**src/rtl/cu_seq_if.sv**
```systemverilog
// rtl/cu_seq_if.sv - decode/ID-EX bus for cu_seq
//
// Groups the decode-side inputs and the ID/EX register outputs of cu_seq.
//   master : drives the instruction fields, valid_in, stall and flush;
//            observes ready_out, busy and the registered controls.
//   slave  : the control unit itself.
// REGS is the block-transfer register-list width; RW = $clog2(REGS).
interface cu_seq_if #(
    parameter int REGS = 16
);
    localparam int RW = $clog2(REGS);

    logic            valid_in;
    logic            ready_out;
    logic [1:0]      mode;
    logic [3:0]      op_code;
    logic            S;
    logic            immediate;
    logic [3:0]      cond;
    logic [3:0]      status;
    logic [REGS-1:0] reg_list;
    logic            stall;
    logic            flush;

    logic            valid_out;
    logic [3:0]      exe_command;
    logic            mem_read;
    logic            mem_write;
    logic            wb_enable;
    logic            is_immediate;
    logic            B;
    logic            update_status;
    logic [RW-1:0]   xfer_reg;
    logic [RW+1:0]   xfer_offset;
    logic            busy;

    modport master (
        output valid_in, mode, op_code, S, immediate, cond, status, reg_list,
               stall, flush,
        input  ready_out, valid_out, exe_command, mem_read, mem_write,
               wb_enable, is_immediate, B, update_status, xfer_reg,
               xfer_offset, busy
    );

    modport slave (
        input  valid_in, mode, op_code, S, immediate, cond, status, reg_list,
               stall, flush,
        output ready_out, valid_out, exe_command, mem_read, mem_write,
               wb_enable, is_immediate, B, update_status, xfer_reg,
               xfer_offset, busy
    );
endinterface

```
**src/rtl/cu_seq.sv**
```systemverilog
// rtl/cu_seq.sv - registered ID-stage control unit with LDM/STM sequencing
//
// Decodes mode/op_code/S/immediate into EX/MEM/WB/branch controls held in an
// ID/EX output register. Mode 3 expands a register list into one memory
// micro-op per set bit, lowest index first, with byte offset 4*ordinal.
// Ports:
//   clk  - rising-edge clock
//   rst  - asynchronous active-low reset
//   bus  - cu_seq_if.slave (decode inputs, valid/ready, stall, flush,
//          registered controls, xfer_reg/xfer_offset, busy)
// Optional feature macro: COND_EXEC_EN (ARM condition-code squashing).
module cu_seq #(
    parameter int REGS = 16
) (
    input  logic     clk,
    input  logic     rst,
    cu_seq_if.slave  bus
);
    localparam int RW = $clog2(REGS);

    localparam logic [0:0] IDLE  = 1'b0;
    localparam logic [0:0] BLOCK = 1'b1;

    logic [0:0]      state_q, state_d;
    logic [REGS-1:0] mask_q, mask_d;
    logic            s_q, s_d;
    logic [RW-1:0]   cnt_q, cnt_d;

    logic            valid_q, valid_d;
    logic [3:0]      exe_q, exe_d;
    logic            mem_read_q, mem_read_d;
    logic            mem_write_q, mem_write_d;
    logic            wb_q, wb_d;
    logic            imm_q, imm_d;
    logic            b_q, b_d;
    logic            us_q, us_d;
    logic [RW-1:0]   xfer_reg_q, xfer_reg_d;
    logic [RW+1:0]   xfer_offset_q, xfer_offset_d;

    logic            cond_ok;

    function automatic logic [RW-1:0] lowest_idx(input logic [REGS-1:0] m);
        logic [RW-1:0] r;
        r = '0;
        for (int i = REGS - 1; i >= 0; i--) begin
            if (m[i]) r = RW'(i);
        end
        return r;
    endfunction

`ifdef COND_EXEC_EN
    logic n_f, z_f, c_f, v_f;
    assign {n_f, z_f, c_f, v_f} = bus.status;
    always_comb begin
        cond_ok = 1'b1;
        case (bus.cond)
            4'b0000: cond_ok = z_f;
            4'b0001: cond_ok = !z_f;
            4'b0010: cond_ok = c_f;
            4'b0011: cond_ok = !c_f;
            4'b0100: cond_ok = n_f;
            4'b0101: cond_ok = !n_f;
            4'b0110: cond_ok = v_f;
            4'b0111: cond_ok = !v_f;
            4'b1000: cond_ok = c_f && !z_f;
            4'b1001: cond_ok = !c_f || z_f;
            4'b1010: cond_ok = (n_f == v_f);
            4'b1011: cond_ok = (n_f != v_f);
            4'b1100: cond_ok = !z_f && (n_f == v_f);
            4'b1101: cond_ok = z_f || (n_f != v_f);
            default: cond_ok = 1'b1;
        endcase
    end
`else
    logic unused_cond;
    assign unused_cond = ^{bus.cond, bus.status};
    assign cond_ok     = 1'b1;
`endif

    assign bus.busy      = (state_q == BLOCK);
    assign bus.ready_out = (state_q == IDLE) && !bus.stall;

    always_comb begin
        state_d       = state_q;
        mask_d        = mask_q;
        s_d           = s_q;
        cnt_d         = cnt_q;
        valid_d       = valid_q;
        exe_d         = exe_q;
        mem_read_d    = mem_read_q;
        mem_write_d   = mem_write_q;
        wb_d          = wb_q;
        imm_d         = imm_q;
        b_d           = b_q;
        us_d          = us_q;
        xfer_reg_d    = xfer_reg_q;
        xfer_offset_d = xfer_offset_q;

        if (bus.flush) begin
            valid_d = 1'b0;
            state_d = IDLE;
            mask_d  = '0;
        end else if (bus.stall) begin
            // everything holds
        end else if (state_q == BLOCK) begin
            valid_d       = 1'b1;
            exe_d         = 4'b0010;
            mem_read_d    = s_q;
            mem_write_d   = !s_q;
            wb_d          = s_q;
            imm_d         = 1'b0;
            b_d           = 1'b0;
            us_d          = 1'b0;
            xfer_reg_d    = lowest_idx(mask_q);
            xfer_offset_d = {cnt_q, 2'b00};
            mask_d        = mask_q & (mask_q - 1'b1);
            cnt_d         = cnt_q + RW'(1);
            if (mask_d == '0) state_d = IDLE;
        end else if (bus.valid_in) begin
            // Start from an all-zero micro-op; a failed condition leaves it
            // that way, which is exactly the squashed form.
            valid_d       = 1'b1;
            exe_d         = 4'b0000;
            mem_read_d    = 1'b0;
            mem_write_d   = 1'b0;
            wb_d          = 1'b0;
            imm_d         = 1'b0;
            b_d           = 1'b0;
            us_d          = 1'b0;
            xfer_reg_d    = '0;
            xfer_offset_d = '0;
            if (cond_ok) begin
                case (bus.mode)
                    2'd0: begin
                        us_d  = bus.S;
                        imm_d = bus.immediate;
                        wb_d  = 1'b1;
                        case (bus.op_code)
                            4'b1101: exe_d = 4'b0001;
                            4'b1111: exe_d = 4'b1001;
                            4'b0100: exe_d = 4'b0010;
                            4'b0101: exe_d = 4'b0011;
                            4'b0010: exe_d = 4'b0100;
                            4'b0110: exe_d = 4'b0101;
                            4'b0000: exe_d = 4'b0110;
                            4'b1100: exe_d = 4'b0111;
                            4'b0001: exe_d = 4'b1000;
                            4'b1010: begin exe_d = 4'b0100; wb_d = 1'b0; end
                            4'b1000: begin exe_d = 4'b0110; wb_d = 1'b0; end
                            default: begin exe_d = 4'b0000; wb_d = 1'b0; end
                        endcase
                    end
                    2'd1: begin
                        exe_d       = 4'b0010;
                        imm_d       = bus.immediate;
                        mem_read_d  = bus.S;
                        mem_write_d = !bus.S;
                        wb_d        = bus.S;
                    end
                    2'd2: b_d = 1'b1;
                    default: begin
                        // Empty list stays an all-zero NOP micro-op.
                        if (bus.reg_list != '0) begin
                            exe_d       = 4'b0010;
                            mem_read_d  = bus.S;
                            mem_write_d = !bus.S;
                            wb_d        = bus.S;
                            xfer_reg_d  = lowest_idx(bus.reg_list);
                            // More than one bit set: remaining bits go to BLOCK.
                            if ((bus.reg_list & (bus.reg_list - 1'b1)) != '0) begin
                                state_d = BLOCK;
                                mask_d  = bus.reg_list & (bus.reg_list - 1'b1);
                                s_d     = bus.S;
                                cnt_d   = RW'(1);
                            end
                        end
                    end
                endcase
            end
        end else begin
            valid_d = 1'b0;
        end
    end

    always_ff @(posedge clk or negedge rst) begin
        if (!rst) begin
            state_q       <= IDLE;
            mask_q        <= '0;
            s_q           <= 1'b0;
            cnt_q         <= '0;
            valid_q       <= 1'b0;
            exe_q         <= 4'b0000;
            mem_read_q    <= 1'b0;
            mem_write_q   <= 1'b0;
            wb_q          <= 1'b0;
            imm_q         <= 1'b0;
            b_q           <= 1'b0;
            us_q          <= 1'b0;
            xfer_reg_q    <= '0;
            xfer_offset_q <= '0;
        end else begin
            state_q       <= state_d;
            mask_q        <= mask_d;
            s_q           <= s_d;
            cnt_q         <= cnt_d;
            valid_q       <= valid_d;
            exe_q         <= exe_d;
            mem_read_q    <= mem_read_d;
            mem_write_q   <= mem_write_d;
            wb_q          <= wb_d;
            imm_q         <= imm_d;
            b_q           <= b_d;
            us_q          <= us_d;
            xfer_reg_q    <= xfer_reg_d;
            xfer_offset_q <= xfer_offset_d;
        end
    end

    assign bus.valid_out     = valid_q;
    assign bus.exe_command   = exe_q;
    assign bus.mem_read      = mem_read_q;
    assign bus.mem_write     = mem_write_q;
    assign bus.wb_enable     = wb_q;
    assign bus.is_immediate  = imm_q;
    assign bus.B             = b_q;
    assign bus.update_status = us_q;
    assign bus.xfer_reg      = xfer_reg_q;
    assign bus.xfer_offset   = xfer_offset_q;
endmodule
```
**src/flat_wrapper.sv**
```systemverilog
// flat-port wrapper written by rule: the top's interface ports become plain ports
module cu_seq_flat 
#(
    parameter int REGS = 16
)
  (clk, rst, bus_valid_in, bus_mode, bus_op_code, bus_S, bus_immediate, bus_cond, bus_status, bus_reg_list, bus_stall, bus_flush, bus_ready_out, bus_valid_out, bus_exe_command, bus_mem_read, bus_mem_write, bus_wb_enable, bus_is_immediate, bus_B, bus_update_status, bus_xfer_reg, bus_xfer_offset, bus_busy);
  cu_seq_if #(.REGS(REGS)) bus_i ();
  input  logic clk;
  input  logic rst;
  input wire logic [$bits(bus_i.valid_in)-1:0] bus_valid_in;
  input wire logic [$bits(bus_i.mode)-1:0] bus_mode;
  input wire logic [$bits(bus_i.op_code)-1:0] bus_op_code;
  input wire logic [$bits(bus_i.S)-1:0] bus_S;
  input wire logic [$bits(bus_i.immediate)-1:0] bus_immediate;
  input wire logic [$bits(bus_i.cond)-1:0] bus_cond;
  input wire logic [$bits(bus_i.status)-1:0] bus_status;
  input wire logic [$bits(bus_i.reg_list)-1:0] bus_reg_list;
  input wire logic [$bits(bus_i.stall)-1:0] bus_stall;
  input wire logic [$bits(bus_i.flush)-1:0] bus_flush;
  output wire logic [$bits(bus_i.ready_out)-1:0] bus_ready_out;
  output wire logic [$bits(bus_i.valid_out)-1:0] bus_valid_out;
  output wire logic [$bits(bus_i.exe_command)-1:0] bus_exe_command;
  output wire logic [$bits(bus_i.mem_read)-1:0] bus_mem_read;
  output wire logic [$bits(bus_i.mem_write)-1:0] bus_mem_write;
  output wire logic [$bits(bus_i.wb_enable)-1:0] bus_wb_enable;
  output wire logic [$bits(bus_i.is_immediate)-1:0] bus_is_immediate;
  output wire logic [$bits(bus_i.B)-1:0] bus_B;
  output wire logic [$bits(bus_i.update_status)-1:0] bus_update_status;
  output wire logic [$bits(bus_i.xfer_reg)-1:0] bus_xfer_reg;
  output wire logic [$bits(bus_i.xfer_offset)-1:0] bus_xfer_offset;
  output wire logic [$bits(bus_i.busy)-1:0] bus_busy;
  assign bus_i.valid_in = bus_valid_in;
  assign bus_i.mode = bus_mode;
  assign bus_i.op_code = bus_op_code;
  assign bus_i.S = bus_S;
  assign bus_i.immediate = bus_immediate;
  assign bus_i.cond = bus_cond;
  assign bus_i.status = bus_status;
  assign bus_i.reg_list = bus_reg_list;
  assign bus_i.stall = bus_stall;
  assign bus_i.flush = bus_flush;
  assign bus_ready_out = bus_i.ready_out;
  assign bus_valid_out = bus_i.valid_out;
  assign bus_exe_command = bus_i.exe_command;
  assign bus_mem_read = bus_i.mem_read;
  assign bus_mem_write = bus_i.mem_write;
  assign bus_wb_enable = bus_i.wb_enable;
  assign bus_is_immediate = bus_i.is_immediate;
  assign bus_B = bus_i.B;
  assign bus_update_status = bus_i.update_status;
  assign bus_xfer_reg = bus_i.xfer_reg;
  assign bus_xfer_offset = bus_i.xfer_offset;
  assign bus_busy = bus_i.busy;
  cu_seq #(.REGS(REGS)) u_core (.clk(clk), .rst(rst), .bus(bus_i));
endmodule
```
**config.mk**
```make
export PLATFORM = ihp-sg13g2
export DESIGN_NAME = cu_seq_flat
export DESIGN_NICKNAME = d
export VERILOG_FILES = /design/src/rtl/cu_seq_if.sv /design/src/rtl/cu_seq.sv /design/src/flat_wrapper.sv
export SDC_FILE = /design/constraint.sdc
export NUM_CORES = 1
export LEC_CHECK = 0
export ABC_AREA = 1
export BUFFER_PORTS_ARGS = -buffer_cell sg13g2_buf_1
export CAP_MARGIN = 10
export CELL_PAD_IN_SITES_DETAIL_PLACEMENT = 0
export CELL_PAD_IN_SITES_GLOBAL_PLACEMENT = 1
export CORE_MARGIN = 20
export CORE_UTILIZATION = 42
export CTS_CLUSTER_SIZE = 8
export DETAILED_ROUTE_END_ITERATION = 10
export GPL_TIMING_DRIVEN = 0
export PLACE_DENSITY_LB_ADDON = 0.1
export SETUP_SLACK_MARGIN = 0.2
export SYNTH_ARGS = -nofsm -noshare
export SYNTH_HDL_FRONTEND = slang
export SYNTH_SLANG_ARGS = --single-unit
```
**constraint.sdc**
```tcl
create_clock -name clk -period 1.81 [get_ports clk]
set_input_delay 0.181 -clock clk [delete_from_list [all_inputs] [get_ports clk]]
set_output_delay 0.181 -clock clk [all_outputs]
set_load 0.02 [all_outputs]
```
* Word level (Yosys, flattened, before mapping)
Cells that the tools add are included.
** Storage, ports and cells
- Logic and storage cells :: 151
- Input port bits :: 37
- Bits in registers :: 43
- Output and inout bits :: 23
** Operators by class
- Bitwise operators :: 6
- $add $sub $neg :: 3
- Muxes and demuxes :: 88
- Reduce and logical (&&, ||, !) cells :: 25
- Equality and inequality tests :: 15
** Operator list (number)
- $mux W4 :: 43
- $mux W16 :: 7
- $pmux W4 S9 :: 1
- $and A16 B16 Y16 :: 2
- $reduce_bool A16 Y1 :: 2
- $sub A16 B1 Y16 const B :: 2
- $mux W1 :: 30
- $eq A4 B4 Y1 const B :: 5
- $logic_not A16 Y1 :: 1
- $eq A4 B3 Y1 const B :: 3
- $mux W6 :: 2
- $pmux W4 S3 :: 1
- $reduce_bool A3 Y1 :: 3
- $reduce_or A9 Y1 :: 1
- $reduce_or A2 Y1 :: 4
- $reduce_and A7 Y1 :: 1
- $reduce_and A6 Y1 :: 1
- $reduce_bool A2 Y1 :: 3
- $reduce_and A5 Y1 :: 1
- $add A4 B1 Y4 const B :: 1
- $eq A4 B1 Y1 const B :: 1
- $eq A4 B2 Y1 const B :: 1
- $logic_not A4 Y1 :: 1
- $ne A2 B1 Y1 const B :: 2
- other kinds (12) :: 18

* Logic depth before layout (Yosys ltp)
Gate-level depths: netlist of run 1.
- Word-level depth :: 20
- Depth in mapped cells :: 19
- Gate-level depth less buffers :: 19

* Least setup slack after synthesis of run 1
Ideal clock, no wire load.
- Kind :: input-to-reg
- Start point :: input bus_reg_list[0]
- End point :: register u_core.mask_q[13]
- Path slack :: 0.300 ns
- Stages on the path :: 13
- Setup time :: 0.127 ns
- Path buffers :: 2
- Arrival :: 1.383 ns
- Path through :: nor2_2 -> nand3_1 -> nor2_2 -> nand2_1 -> o21ai_1 -> nand2_1 -> nor2_2 -> nand4_1 -> nand2_1 -> nand2_2 -> buf_4 -> buf_8 -> o21ai_1
** Between the ends
- Longest elaborated chain between the ends :: 9
** Ends and longest elaborated chain
- from (decl) :: RTL line flat_wrapper.sv:17 : input wire logic [$bits(bus_i.reg_list)-1:0] bus_reg_list;
- $sub A16 B1 Y16 :: RTL line cu_seq.sv:170, cu_seq.sv:172
- $and A16 B16 Y16 :: RTL line cu_seq.sv:170, cu_seq.sv:172
- $mux W16 :: RTL line cu_seq.sv:170 : if ((bus.reg_list & (bus.reg_list - 1'b1)) != '0) begin
- $mux W16 :: RTL line cu_seq.sv:163 : if (bus.reg_list != '0) begin
- $mux W16 :: RTL line cu_seq.sv:133 : case (bus.mode)
- $mux W16 :: RTL line cu_seq.sv:119 : end else if (bus.valid_in) begin
- $mux W16 :: RTL line cu_seq.sv:105 : end else if (state_q == BLOCK) begin
- $mux W16 :: RTL line cu_seq.sv:103 : end else if (bus.stall) begin
- $mux W16 :: RTL line cu_seq.sv:99 : if (bus.flush) begin
- to (signal assigned) :: RTL line cu_seq.sv:203 : mask_q <= mask_d;
- to (decl) :: RTL line cu_seq.sv:25 : logic [REGS-1:0] mask_q, mask_d;
Parallel ways exist; a longest one is shown, timed or not. The select of a mux whose other input is x is not followed.
A chain may end at the register's enable or synchronous reset.

* Final worst setup path of run 1
- Start point :: input bus_reg_list[4]
- End point :: register u_core.xfer_reg_q[2] (netlist: u_core.bus.xfer_reg[2])
** Between the ends
- Longest elaborated chain between the ends :: 9
** Ends and longest elaborated chain
- $mux W4 (5 in a row) :: RTL line cu_seq.sv:46 : if (m[i]) r = RW'(i);
- $mux W4 (*) :: RTL line cu_seq.sv:163
- $mux W4 (*) :: RTL line cu_seq.sv:133
- $mux W4 (*) :: RTL line cu_seq.sv:119
- $mux W4 (*) :: RTL line cu_seq.sv:105
- to (signal assigned) :: RTL line cu_seq.sv:214 : xfer_reg_q <= xfer_reg_d;
- to (decl) :: RTL line cu_seq.sv:37 : logic [RW-1:0] xfer_reg_q, xfer_reg_d;
Mark *: on every way between the ends. The rest lies on a longest branch, timed or not. The select of a mux whose other input is x is not followed.

==> impl_metrics.yaml, run 1 <==
run_status:
  status: "finished with violations"
  failed_checks: "setup timing"
place:
  io_buffers: 49
  dp_hpwl_mm: 9.32
  gp_congestion: 0.504
  pre_cts_ws_ns: -0.607
power_and_ir_drop:
  p_comb_share_pct: 21.6
  switching_power_uw: 533
  internal-power_uw: 1700
  seq_power_share_pct: 60.9
  power_uw: 2230
  swShare_pct: 23.8
  p_leak_uw: 0.313
  ir_worst_vdd_uv: 3990
  power_frac_clock_pct: 17.4
  cellPowerDensity_nw_per_um2: 350
timing:
  slew_headroom_pct: 85.5
  worst_slack_ns: -0.152
  max_freq_mhz: 510
  maxSlewViolCount: 0
  rsz0062_at_grt: "yes"
  worst_clock_skew_ns: 0.00423
  fin_crit_sh_pct: 108
  period_minus_slack_ns: 1.96
  hold_viol: 0
  tightest_slew_ns: 0.364
  setup_viol: 2
  drv_fanout: 0
routing:
  metal2_length_mm: 6.49
  wl_metal4_microns: 466
  wl_per_cell_microns: 23.8
  vias_per_cell: 5.65
  drt_iter0_drc: 164
  drc_errors: 0
  wl_mm: 12.6
  drtPass1Iterations: 4
  wl_metal3_mm: 5.66
  vias: 2996
  drtAntennaViolNets: 0
global_route:
  grt_max_degree: 9
  grtUsageTotal_pct: 7.83
  grt_overflow: 0
  antenna_found_initial: 0
  grt_pass1_wl_mm: 18.9
  grt_pass1_vias: 3020
setup_path:
  cp_num_buf_inv: 24
  cp_common_cell: "buf_1"
  arrival_ns: 2.07
  critical_path_cell_count: 27
  r2r_slack_ns: 0.20
  cp_top_family: "buffers and inverters"
  critPathSlowestCell: "nand4_1"
  endpoint: "u_core.bus.xfer_reg[2]"
  reg2reg_depth: 12
  cp_max_fo: 3
  r2r_end: "u_core.bus.busy"
  cp.required_ns: 1.92
  slowest_delay_ns: 0.10
  worst-setup-path-type: "primary input to register"
  crit_start: "bus_reg_list[4]"
  cp-start-kind: "primary input"
  end_kind: "register"
  r2r-start: "u_core.mask_q[1]"
floorplan:
  die_y_microns: 147
  coreArea_sq_um: 10900
  dieArea_sq_um: 21700
  start_util_pct: 44.2
  taps: 0
  placementRows: 27
  pin_count: 60
  fp.dieW_microns: 147
clock_tree:
  cts_sinks: 40
  htree_levels: 3
  clk_latency_ns: 0.23
  cts_made_buffers: 9
  clkTransAtPathRegs_ns: 0.04
  clock_path_buffers: 2
  cts_root_buffer: "buf_4"
  cts_tree: "built"
synth:
  syn_area_per_cell_sq_um: 11.9
  synth_cell_types: 22
  synth-seq-cells: 40
  netlist.area_leader.share_pct: 40.6
  synthCells: 405
  ys_seq_area_share_pct: 40.6
  yosys-top-cells-area: "dfrbpq_1 (41%), nand2_1 (15%), o21ai_1 (8.6%)"
  ys.warnings.count: 1
  syn_area_sq_um: 4830
  yosysTopAreaCell: "dfrbpq_1"
layout:
  drive_gt1_share_pct: 11.7
  largest_register_ffs: 15
  fillers: 651
  regMostFlops: "u_core.mask_q"
  num_antenna_cells: 0
  final_nets: 569
  area_delta_synth_final_pct: 32.3
hold_path:
  hold-path-cell-count: 3
  min_path_type: "primary input to register"
job:
  cap_violations: 0
## what timing repair did
| action | in CTS | in global routing |
|---|---|---|
| hold endpoints to repair | 0 | 0 |
| setup buffers | 42 | 10 |
| hold buffers | 0 | 0 |
| resized for setup | 41 | 34 |
| setup endpoints to repair | 20 | 21 |
| pin swaps | 16 | 16 |
## worst min-delay path by stage
stage	end	start	slack [ns]
floorplan	u_core.cnt_q[2]	u_core.cnt_q[2]	0.27
global placement	u_core.bus.mem_write	u_core.bus.mem_write	0.28
detailed placement	u_core.bus.exe_command[1]	u_core.bus.exe_command[1]	0.28
CTS	u_core.bus.is_immediate	bus_immediate	0.13
global route	u_core.bus.is_immediate	bus_immediate	0.15
finish	u_core.bus.is_immediate	bus_immediate	0.13
## worst register-to-register path, delay by kind of cell (launching register included)
kind | cells | stage delay (ns)
compound gates | 1 | 0.12
buf+inv | 2 | 0.16
flops | 1 | 0.20
simple gates | 9 | 1.04
## cell usage in the layout (no fill, tap or decap), types with 10 or more instances in the layout
cell type	Yosys	routed
inv_1	66	61
o21ai_1	46	46
nor2_1	49	42
nand3_1	26	26
nand2_1	102	99
buf_4	1	10
nor2_2	3	10
a21oi_1	20	14
dfrbpq_1	40	40
buf_1	7	98
## per-stage QoR
| stage | setup TNS [ns] | hold WS [ns] | area, sq um | utilization (%) | std cells |
|---|---|---|---|---|---|
| floorplan | 0 | 0.267 | 4840 | - | 406 |
| global placement | -3.45 | 0.277 | 5190 | 47.5 | 455 |
| detailed placement | -7.48 | 0.281 | 5290 | 48.5 | 469 |
| CTS | 0 | 0.130 | 6050 | 55.4 | 520 |
| global route | -0.882 | 0.147 | 6390 | 58.5 | 530 |
| finish | -0.189 | 0.133 | 6390 | 58.5 | 530 |
## power groups by stage
stage | sequential (uW) | clock (uW) | combinational (uW)
floorplan | 1400 | 0 | 217
global placement | 1370 | 0 | 373
detailed placement | 1370 | 0 | 386
CTS | 1360 | 395 | 438
global route | 1370 | 425 | 534
finish | 1360 | 389 | 483
## cells in the mapped netlist
master,number
and2_1,1
nor2_1,49
nand2_2,1
a21oi_1,20
buf_8,1
buf_2,1
nor2b_1,3
nand3_1,26
inv_1,66
nor2_2,3
nand2b_1,7
a22oi_1,6
buf_4,1
mux2_1,2
nand2_1,102
buf_1,7
nor3_1,10
o21ai_1,46
tielo,1
dfrbpq_1,40
a21o_1,5
nand4_1,7
## logic make-up (layout without fill, tap and decap cells)
group,after synthesis,in the layout,synth area share [%]
buffers and inverters,76,200,9.47
other,1,2,0.150
flip-flops,40,40,40.6
AO/OA/AOI/OAI,77,77,15.1
multiplexers,2,2,0.751
AND/OR/NAND/NOR,209,209,34.0
## area by class of cell
class	count	area (sq um)	share of cell area, %
multi-input combinational	288	2480	38.9
sequential	40	1960	30.7
timing repair buffer	115	1260	19.7
inverter	66	397	6.22
buffer	10	145	2.27
clock buffer	9	131	2.04
tie	2	14.5	0.227
## routing by layer
layer,global-route usage (%),part of all wire (%)
Metal2,18.8,51
Metal3,12.9,45
Metal4,0.300,3.7
Metal5,0,0
Note: power is estimated with default switching activity, not from simulation.
==> inputs of run 2 (changes only) <==
--- a/config.mk
+++ b/config.mk
@@ -6,7 +6,7 @@
 export NUM_CORES = 1
 export LEC_CHECK = 0
 export ABC_AREA = 1
-export BUFFER_PORTS_ARGS = -buffer_cell sg13g2_buf_1
+export BUFFER_PORTS_ARGS = -buffer_cell sg13g2_buf_2
 export CAP_MARGIN = 10
 export CELL_PAD_IN_SITES_DETAIL_PLACEMENT = 0
 export CELL_PAD_IN_SITES_GLOBAL_PLACEMENT = 1
==> run 2 against run 1 <==
  * The flow now finishes without violations
  * Register-to-register slack hardly changed
  * Count of clock-buffer cells in the layout is the same
  * Cell area increased by 0.60%
  * Critical path depth shrank 7
  * Non-clock buffer count shrank 13
  * Critical endpoint is now u_core.cnt_q[2]
  * Highest routed layer is now Metal5
==> impl_metrics.yaml, run 2 (same netlist as run 1, synthesis figures left out) <==
layout:
  area_delta_synth_final_pct: 33.1
  final_common_cell: "nand2_1"
  layout_common_cells: "nand2_1 (93), inv_1 (60), buf_1 (46), o21ai_1 (46), buf_2 (46)"
  finalNonFillerCells: 517
  largest_register_ffs: 15
  drive_gt1_share_pct: 21.3
  regMostFlops: "u_core.mask_q"
  num_antenna_cells: 0
  final_nets: 556
timing:
  setup_viol: 0
  fin_setup_tns_ns: 0
  drv_fanout: 0
  slew_headroom_pct: 87.2
  hold_viol: 0
  fin_crit_sh_pct: 95.2
  period_minus_slack_ns: 1.72
  max_freq_mhz: 581
  tightest_slew_ns: 0.322
  worst_clock_skew_ns: 0.00868
  maxSlewViolCount: 0
  rsz0062_at_grt: "yes"
global_route:
  grt_overflow: 0
  grtUsageTotal_pct: 7.64
  antenna_found_initial: 0
  grt_max_degree: 9
  grt_pass1_wl_mm: 18.3
  grt_pass1_vias: 2888
floorplan:
  coreArea_sq_um: 10900
  pin_count: 60
  start_util_pct: 44.2
  fp.dieW_microns: 147
  placementRows: 27
  die_y_microns: 147
  taps: 0
  dieArea_sq_um: 21700
clock_tree:
  cts_made_buffers: 9
  cts_tree: "built"
  htree_levels: 3
  clkTransAtPathRegs_ns: 0.04
  cts_sinks: 40
  cts_root_buffer: "buf_4"
  clock_path_buffers: 2
  clk_latency_ns: 0.23
setup_path:
  cp_max_fo: 7
  cp.required_ns: 1.91
  end_kind: "register"
  r2r_slack_ns: 0.21
  cp-start-kind: "primary input"
  slowest_delay_ns: 0.15
  critPathSlowestCell: "nand3_1"
  path_cells: "buf_16 > nor2_2 > buf_1 > buf_1 > nor2_1 > nor2_1 > nand3_1 > nor2_1 > nand3_1 > nor2_2 > nand4_1 > buf_1 > buf_2 > buf_1 > buf_1 > buf_1 > nand3_1 > buf_4 > nand2_2 > o21ai_1"
  worst-setup-path-type: "primary input to register"
  cp_top_family: "simple AND/OR/NAND/NOR gates"
  cp_common_cell: "buf_1"
  cp_num_buf_inv: 9
  arrival_ns: 1.82
routing:
  metal2_length_mm: 6.08
  drtPass1Iterations: 4
  wl_metal3_mm: 5.72
  wl_per_cell_microns: 23.6
  drtAntennaViolNets: 0
  vias: 2917
  top_layer: "Metal5"
  vias_per_cell: 5.64
  wl_mm: 12.2
  drc_errors: 0
  drt_iter0_drc: 184
  wl_metal4_microns: 405
power_and_ir_drop:
  ir_worst_vdd_uv: 8040
  cellPowerDensity_nw_per_um2: 351
  p_leak_uw: 0.314
hold_path:
  min_path_type: "primary input to register"
job:
  cap_violations: 0
place:
  placed_cells: 469
  gp_congestion: 0.504
  io_buffers: 49
  dp_hpwl_mm: 9.22
run_status:
  status: "complete, no violations"
-- run 2: changes by cell type in the layout (fill, tap and decap cells not counted), moves of 2 or more --
cell | before | now
buf_1 | 98 | 46
buf_2 | 9 | 46
buf_4 | 10 | 12
nand2_1 | 99 | 93
nand2_2 | 4 | 10
-- run 2: layer usage --
metal,global-route usage (%),vias up
Metal1,-,1547
Metal2,18.3,1309
Metal3,12.9,59
Metal4,0,2
Metal5,0,-
-- run 2: per-stage QoR --
step	worst slack, ns	hold WS (ns)	area, sq um	util (%)	total power [uW]
floorplan	0.300	0.267	4840	-	1610
finish	0.0875	0.151	6430	58.8	2260
detailed placement	-0.584	0.282	5380	49.3	1780
global route	-0.0555	0.145	6430	58.8	2360
CTS	0.151	0.138	5930	54.3	2200
global placement	-0.232	0.277	5280	48.3	1760
-- run 2: final timing paths --
check	cells past startpoint	end	startpoint
setup / recovery	20	u_core.cnt_q[2]	bus_reg_list[0]
hold / removal	3	u_core.bus.is_immediate	bus_immediate
setup reg to reg	7	u_core.mask_q[1]	u_core.bus.busy
hold reg to reg	2	u_core.cnt_q[2]	u_core.cnt_q[2]
max in group asynchronous	3	u_core.mask_q[1]	rst
min in group asynchronous	2	u_core.bus.valid_out	rst
-- run 2: cell type report --
type | instances | area [sq um]
Fill cell | 657 | 4500
Multi-Input combinational cell | 288 | 2520
Sequential cell | 40 | 1960
Timing Repair Buffer | 102 | 1260
Inverter | 66 | 392
Buffer | 10 | 151
Clock buffer | 9 | 131
Tie cell | 2 | 14.5
-- run 2: repair_timing --
item,in CTS,in global routing
hold buffers,0,0
pin swaps,13,18
endpoints found under the setup margin,19,21
cloned,0,0
setup buffers,22,17
gates resized for setup,31,46
-- run 2: worst min-delay path, cell delays in order --
cell,delay [ns]
buf_2,0.06
nand3_1,0.04
o21ai_1,0.06
-- run 2: where the power goes --
group / switching [uW] / internal [uW] / total (uW)
registers: 42.0 / 1320 / 1360
logic: 284 / 220 / 504
clock network: 209 / 183 / 392
==> inputs of run 3 (changes only) <==
--- a/config.mk
+++ b/config.mk
@@ -5,13 +5,13 @@
 export SDC_FILE = /design/constraint.sdc
 export NUM_CORES = 1
 export LEC_CHECK = 0
-export ABC_AREA = 1
+export ABC_AREA = 0
 export BUFFER_PORTS_ARGS = -buffer_cell sg13g2_buf_2
 export CAP_MARGIN = 10
 export CELL_PAD_IN_SITES_DETAIL_PLACEMENT = 0
 export CELL_PAD_IN_SITES_GLOBAL_PLACEMENT = 1
 export CORE_MARGIN = 20
-export CORE_UTILIZATION = 42
+export CORE_UTILIZATION = 43
 export CTS_CLUSTER_SIZE = 8
 export DETAILED_ROUTE_END_ITERATION = 10
 export GPL_TIMING_DRIVEN = 0
==> run 3 against run 2 <==
  * Count of clock-buffer cells in the layout unchanged
  * Critical endpoint is now u_core.bus.xfer_reg[2]
  * Clock skew decreased by 0.0039 ns
  * Sequential power about the same
  * Register-to-register slack improved by 0.10 ns
  * Core utilization decreased by 3.6 points
  * Via count increased by 2.3%
  * Largest cell class unchanged
==> impl_metrics.yaml, run 3 <==
setup_path:
  cp-start-kind: "primary input"
  cp_top_family: "buffers and inverters"
  cp.required_ns: 1.93
  arrival_ns: 1.83
  cp_common_cell: "buf_1"
  worst-setup-path-type: "primary input to register"
  cp_num_buf_inv: 17
  r2r_slack_ns: 0.31
  path_cells: "buf_16 > buf_16 > nor4_2 > buf_1 > buf_1 > buf_1 > buf_1 > buf_1 > buf_1 > buf_1 > buf_2 > buf_1 > buf_1 > buf_1 > buf_1 > buf_1 > buf_1 > buf_1 > o21ai_1 > nand3_1 > a21oi_2 > a21o_1"
  slowest_delay_ns: 0.18
  cp_max_fo: 6
  end_kind: "register"
  critPathSlowestCell: "nor4_2"
run_status:
  status: "complete, no violations"
clock_tree:
  cts_made_buffers: 9
  cts_tree: "built"
  clkTransAtPathRegs_ns: 0.04
  cts_root_buffer: "buf_4"
  cts_sinks: 40
  htree_levels: 3
  clk_latency_ns: 0.23
  clock_path_buffers: 2
  cts_hold_buffers: 0
routing:
  drt_iter0_drc: 191
  drtPass1Iterations: 4
  drc_errors: 0
  wl_per_cell_microns: 25.9
  wl_metal4_microns: 667
  wl_metal3_mm: 5.50
  metal2_length_mm: 6.15
  wl_mm: 12.3
  drtAntennaViolNets: 0
  vias: 2983
  vias_per_cell: 6.27
floorplan:
  die_y_microns: 148
  placementRows: 27
  fp.dieW_microns: 148
  coreArea_sq_um: 11000
  pin_count: 60
  taps: 0
  start_util_pct: 45.8
  dieArea_sq_um: 22000
synth:
  yosysMostFrequentCell: "o21ai_1"
  synthCells: 370
  yosysTopAreaCell: "dfrbpq_1"
  synth_commonest_cells: "o21ai_1 (57), dfrbpq_1 (40), nor2_1 (35), inv_1 (28)"
  syn_area_sq_um: 5050
  synth-seq-cells: 40
  synth_cell_types: 34
  ys_seq_area_share_pct: 38.8
  synth_flop_cell: "dfrbpq_1"
  netlist.area_leader.share_pct: 38.8
  syn_area_per_cell_sq_um: 13.6
  ys.warnings.count: 1
  yosys-top-cells-area: "dfrbpq_1 (39%), o21ai_1 (10%), nor2_1 (5.0%)"
layout:
  layout_common_cells: "o21ai_1 (57), buf_1 (53), buf_2 (52)"
  drive_gt1_share_pct: 17.0
  regMostFlops: "u_core.mask_q"
  area_delta_synth_final_pct: 20.7
  num_antenna_cells: 0
  final_cell_area_sq_um: 6090
  final_common_cell: "o21ai_1"
  utilization_pct: 55.3
  largest_register_ffs: 15
  final_nets: 515
power_and_ir_drop:
  internal-power_uw: 1680
  seq_power_share_pct: 64.3
  cellPowerDensity_nw_per_um2: 352
  p_comb_share_pct: 18.1
  p_leak_uw: 0.332
  power_uw: 2150
  switching_power_uw: 470
  ir_worst_vdd_uv: 7570
  swShare_pct: 21.9
  power_frac_clock_pct: 17.6
timing:
  max_freq_mhz: 585
  worst_clock_skew_ns: 0.00480
  maxSlewViolCount: 0
  slew_headroom_pct: 84.6
  hold_viol: 0
  period_minus_slack_ns: 1.71
  drv_fanout: 0
  whs_ns: 0.142
  rsz0062_at_grt: "yes"
  setup_viol: 0
  fin_crit_sh_pct: 94.4
  tightest_slew_ns: 0.386
place:
  gp_congestion: 0.510
  post_dp_cell_area_sq_um: 5640
  io_buffers: 45
  dp_hpwl_mm: 9.47
global_route:
  grt_pass1_vias: 3087
  grt_max_degree: 9
  grt_pass1_wl_mm: 19.4
  antenna_found_initial: 0
  grtUsageTotal_pct: 7.78
  grt_overflow: 0
job:
  cap_violations: 0
hold_path:
  min_path_type: "primary input to register"
==> run 3: layout make-up <==
| type | instances | area (sq um) |
|---|---|---|
| fill | 675 | 4930 |
| multi-input combinational | 281 | 2700 |
| sequential | 40 | 1960 |
| timing repair buffer | 96 | 885 |
| buffer | 20 | 247 |
| inverter | 28 | 152 |
| clock buffer | 9 | 131 |
| tie | 2 | 14.5 |
==> run 3: kinds of logic after synthesis <==
family	synth area share (%)
AOI/OAI and AO/OA	22.4
and+or+nand+nor	29.8
DFF	38.8
buffers and inverters	7.91
other	0.144
muxes	0.359
xor gates and xnor gates	0.575
==> run 3: repair_timing <==
action                     in CTS  in global routing
pin swaps                       4                  9
hold endpoints to repair        0                  0
setup buffers                  22                  5
resized for setup               8                 12
setup endpoints to repair      20                 17
==> run 3: worst paths after layout <==
kind                                             endpoint                      start  cells past startpoint
worst min-delay path            u_core.bus.exe_command[2]             bus_op_code[0]                      2
worst max register to register          u_core.mask_q[15]           u_core.mask_q[3]                      9
min in group asynchronous                u_core.mask_q[7]                        rst                      3
worst max-delay path               u_core.bus.xfer_reg[2]            bus_reg_list[5]                     22
worst min register to register  u_core.bus.exe_command[0]  u_core.bus.exe_command[0]                      2
max in group asynchronous         u_core.bus.is_immediate                        rst                      4
==> run 3: layer usage <==
metal / GRT usage, % / vias up / part of all wire (%)
Metal1: - / 1553 / -
Metal4: 0.552 / 0 / 5.4
Metal2: 19.3 / 1348 / 50
Metal3: 12.2 / 82 / 45
Metal5: 0 / - / 0
==> run 3: metrics by stage <==
stage | setup slack [ns] | TNS, ns | instances
after global routing | 0.00981 | 0 | 476
after global placement | -0.412 | -5.35 | 416
final | 0.101 | 0 | 476
after floorplan | 0.207 | 0 | 371
after detailed placement | -0.550 | -7.15 | 440
after CTS | 0.180 | 0 | 471
==> run 3: worst register-to-register path, stage delays in order (launching register included) <==
cell and delay (ns):
dfrbpq_1 0.17, buf_2 0.08, buf_1 0.13, or3_1 0.21, nor4_2 0.22, nand2_2 0.13, or3_1 0.17, o21ai_1 0.09
nor2b_1 0.12, o21ai_1 0.07
==> run 3: power groups by stage <==
stage	Combinational, uW	Sequential (uW)	Clock, uW
after floorplan	191	1410	0
after global placement	355	1390	0
after detailed placement	370	1400	0
after CTS	380	1380	389
after global routing	427	1390	422
final	389	1380	379
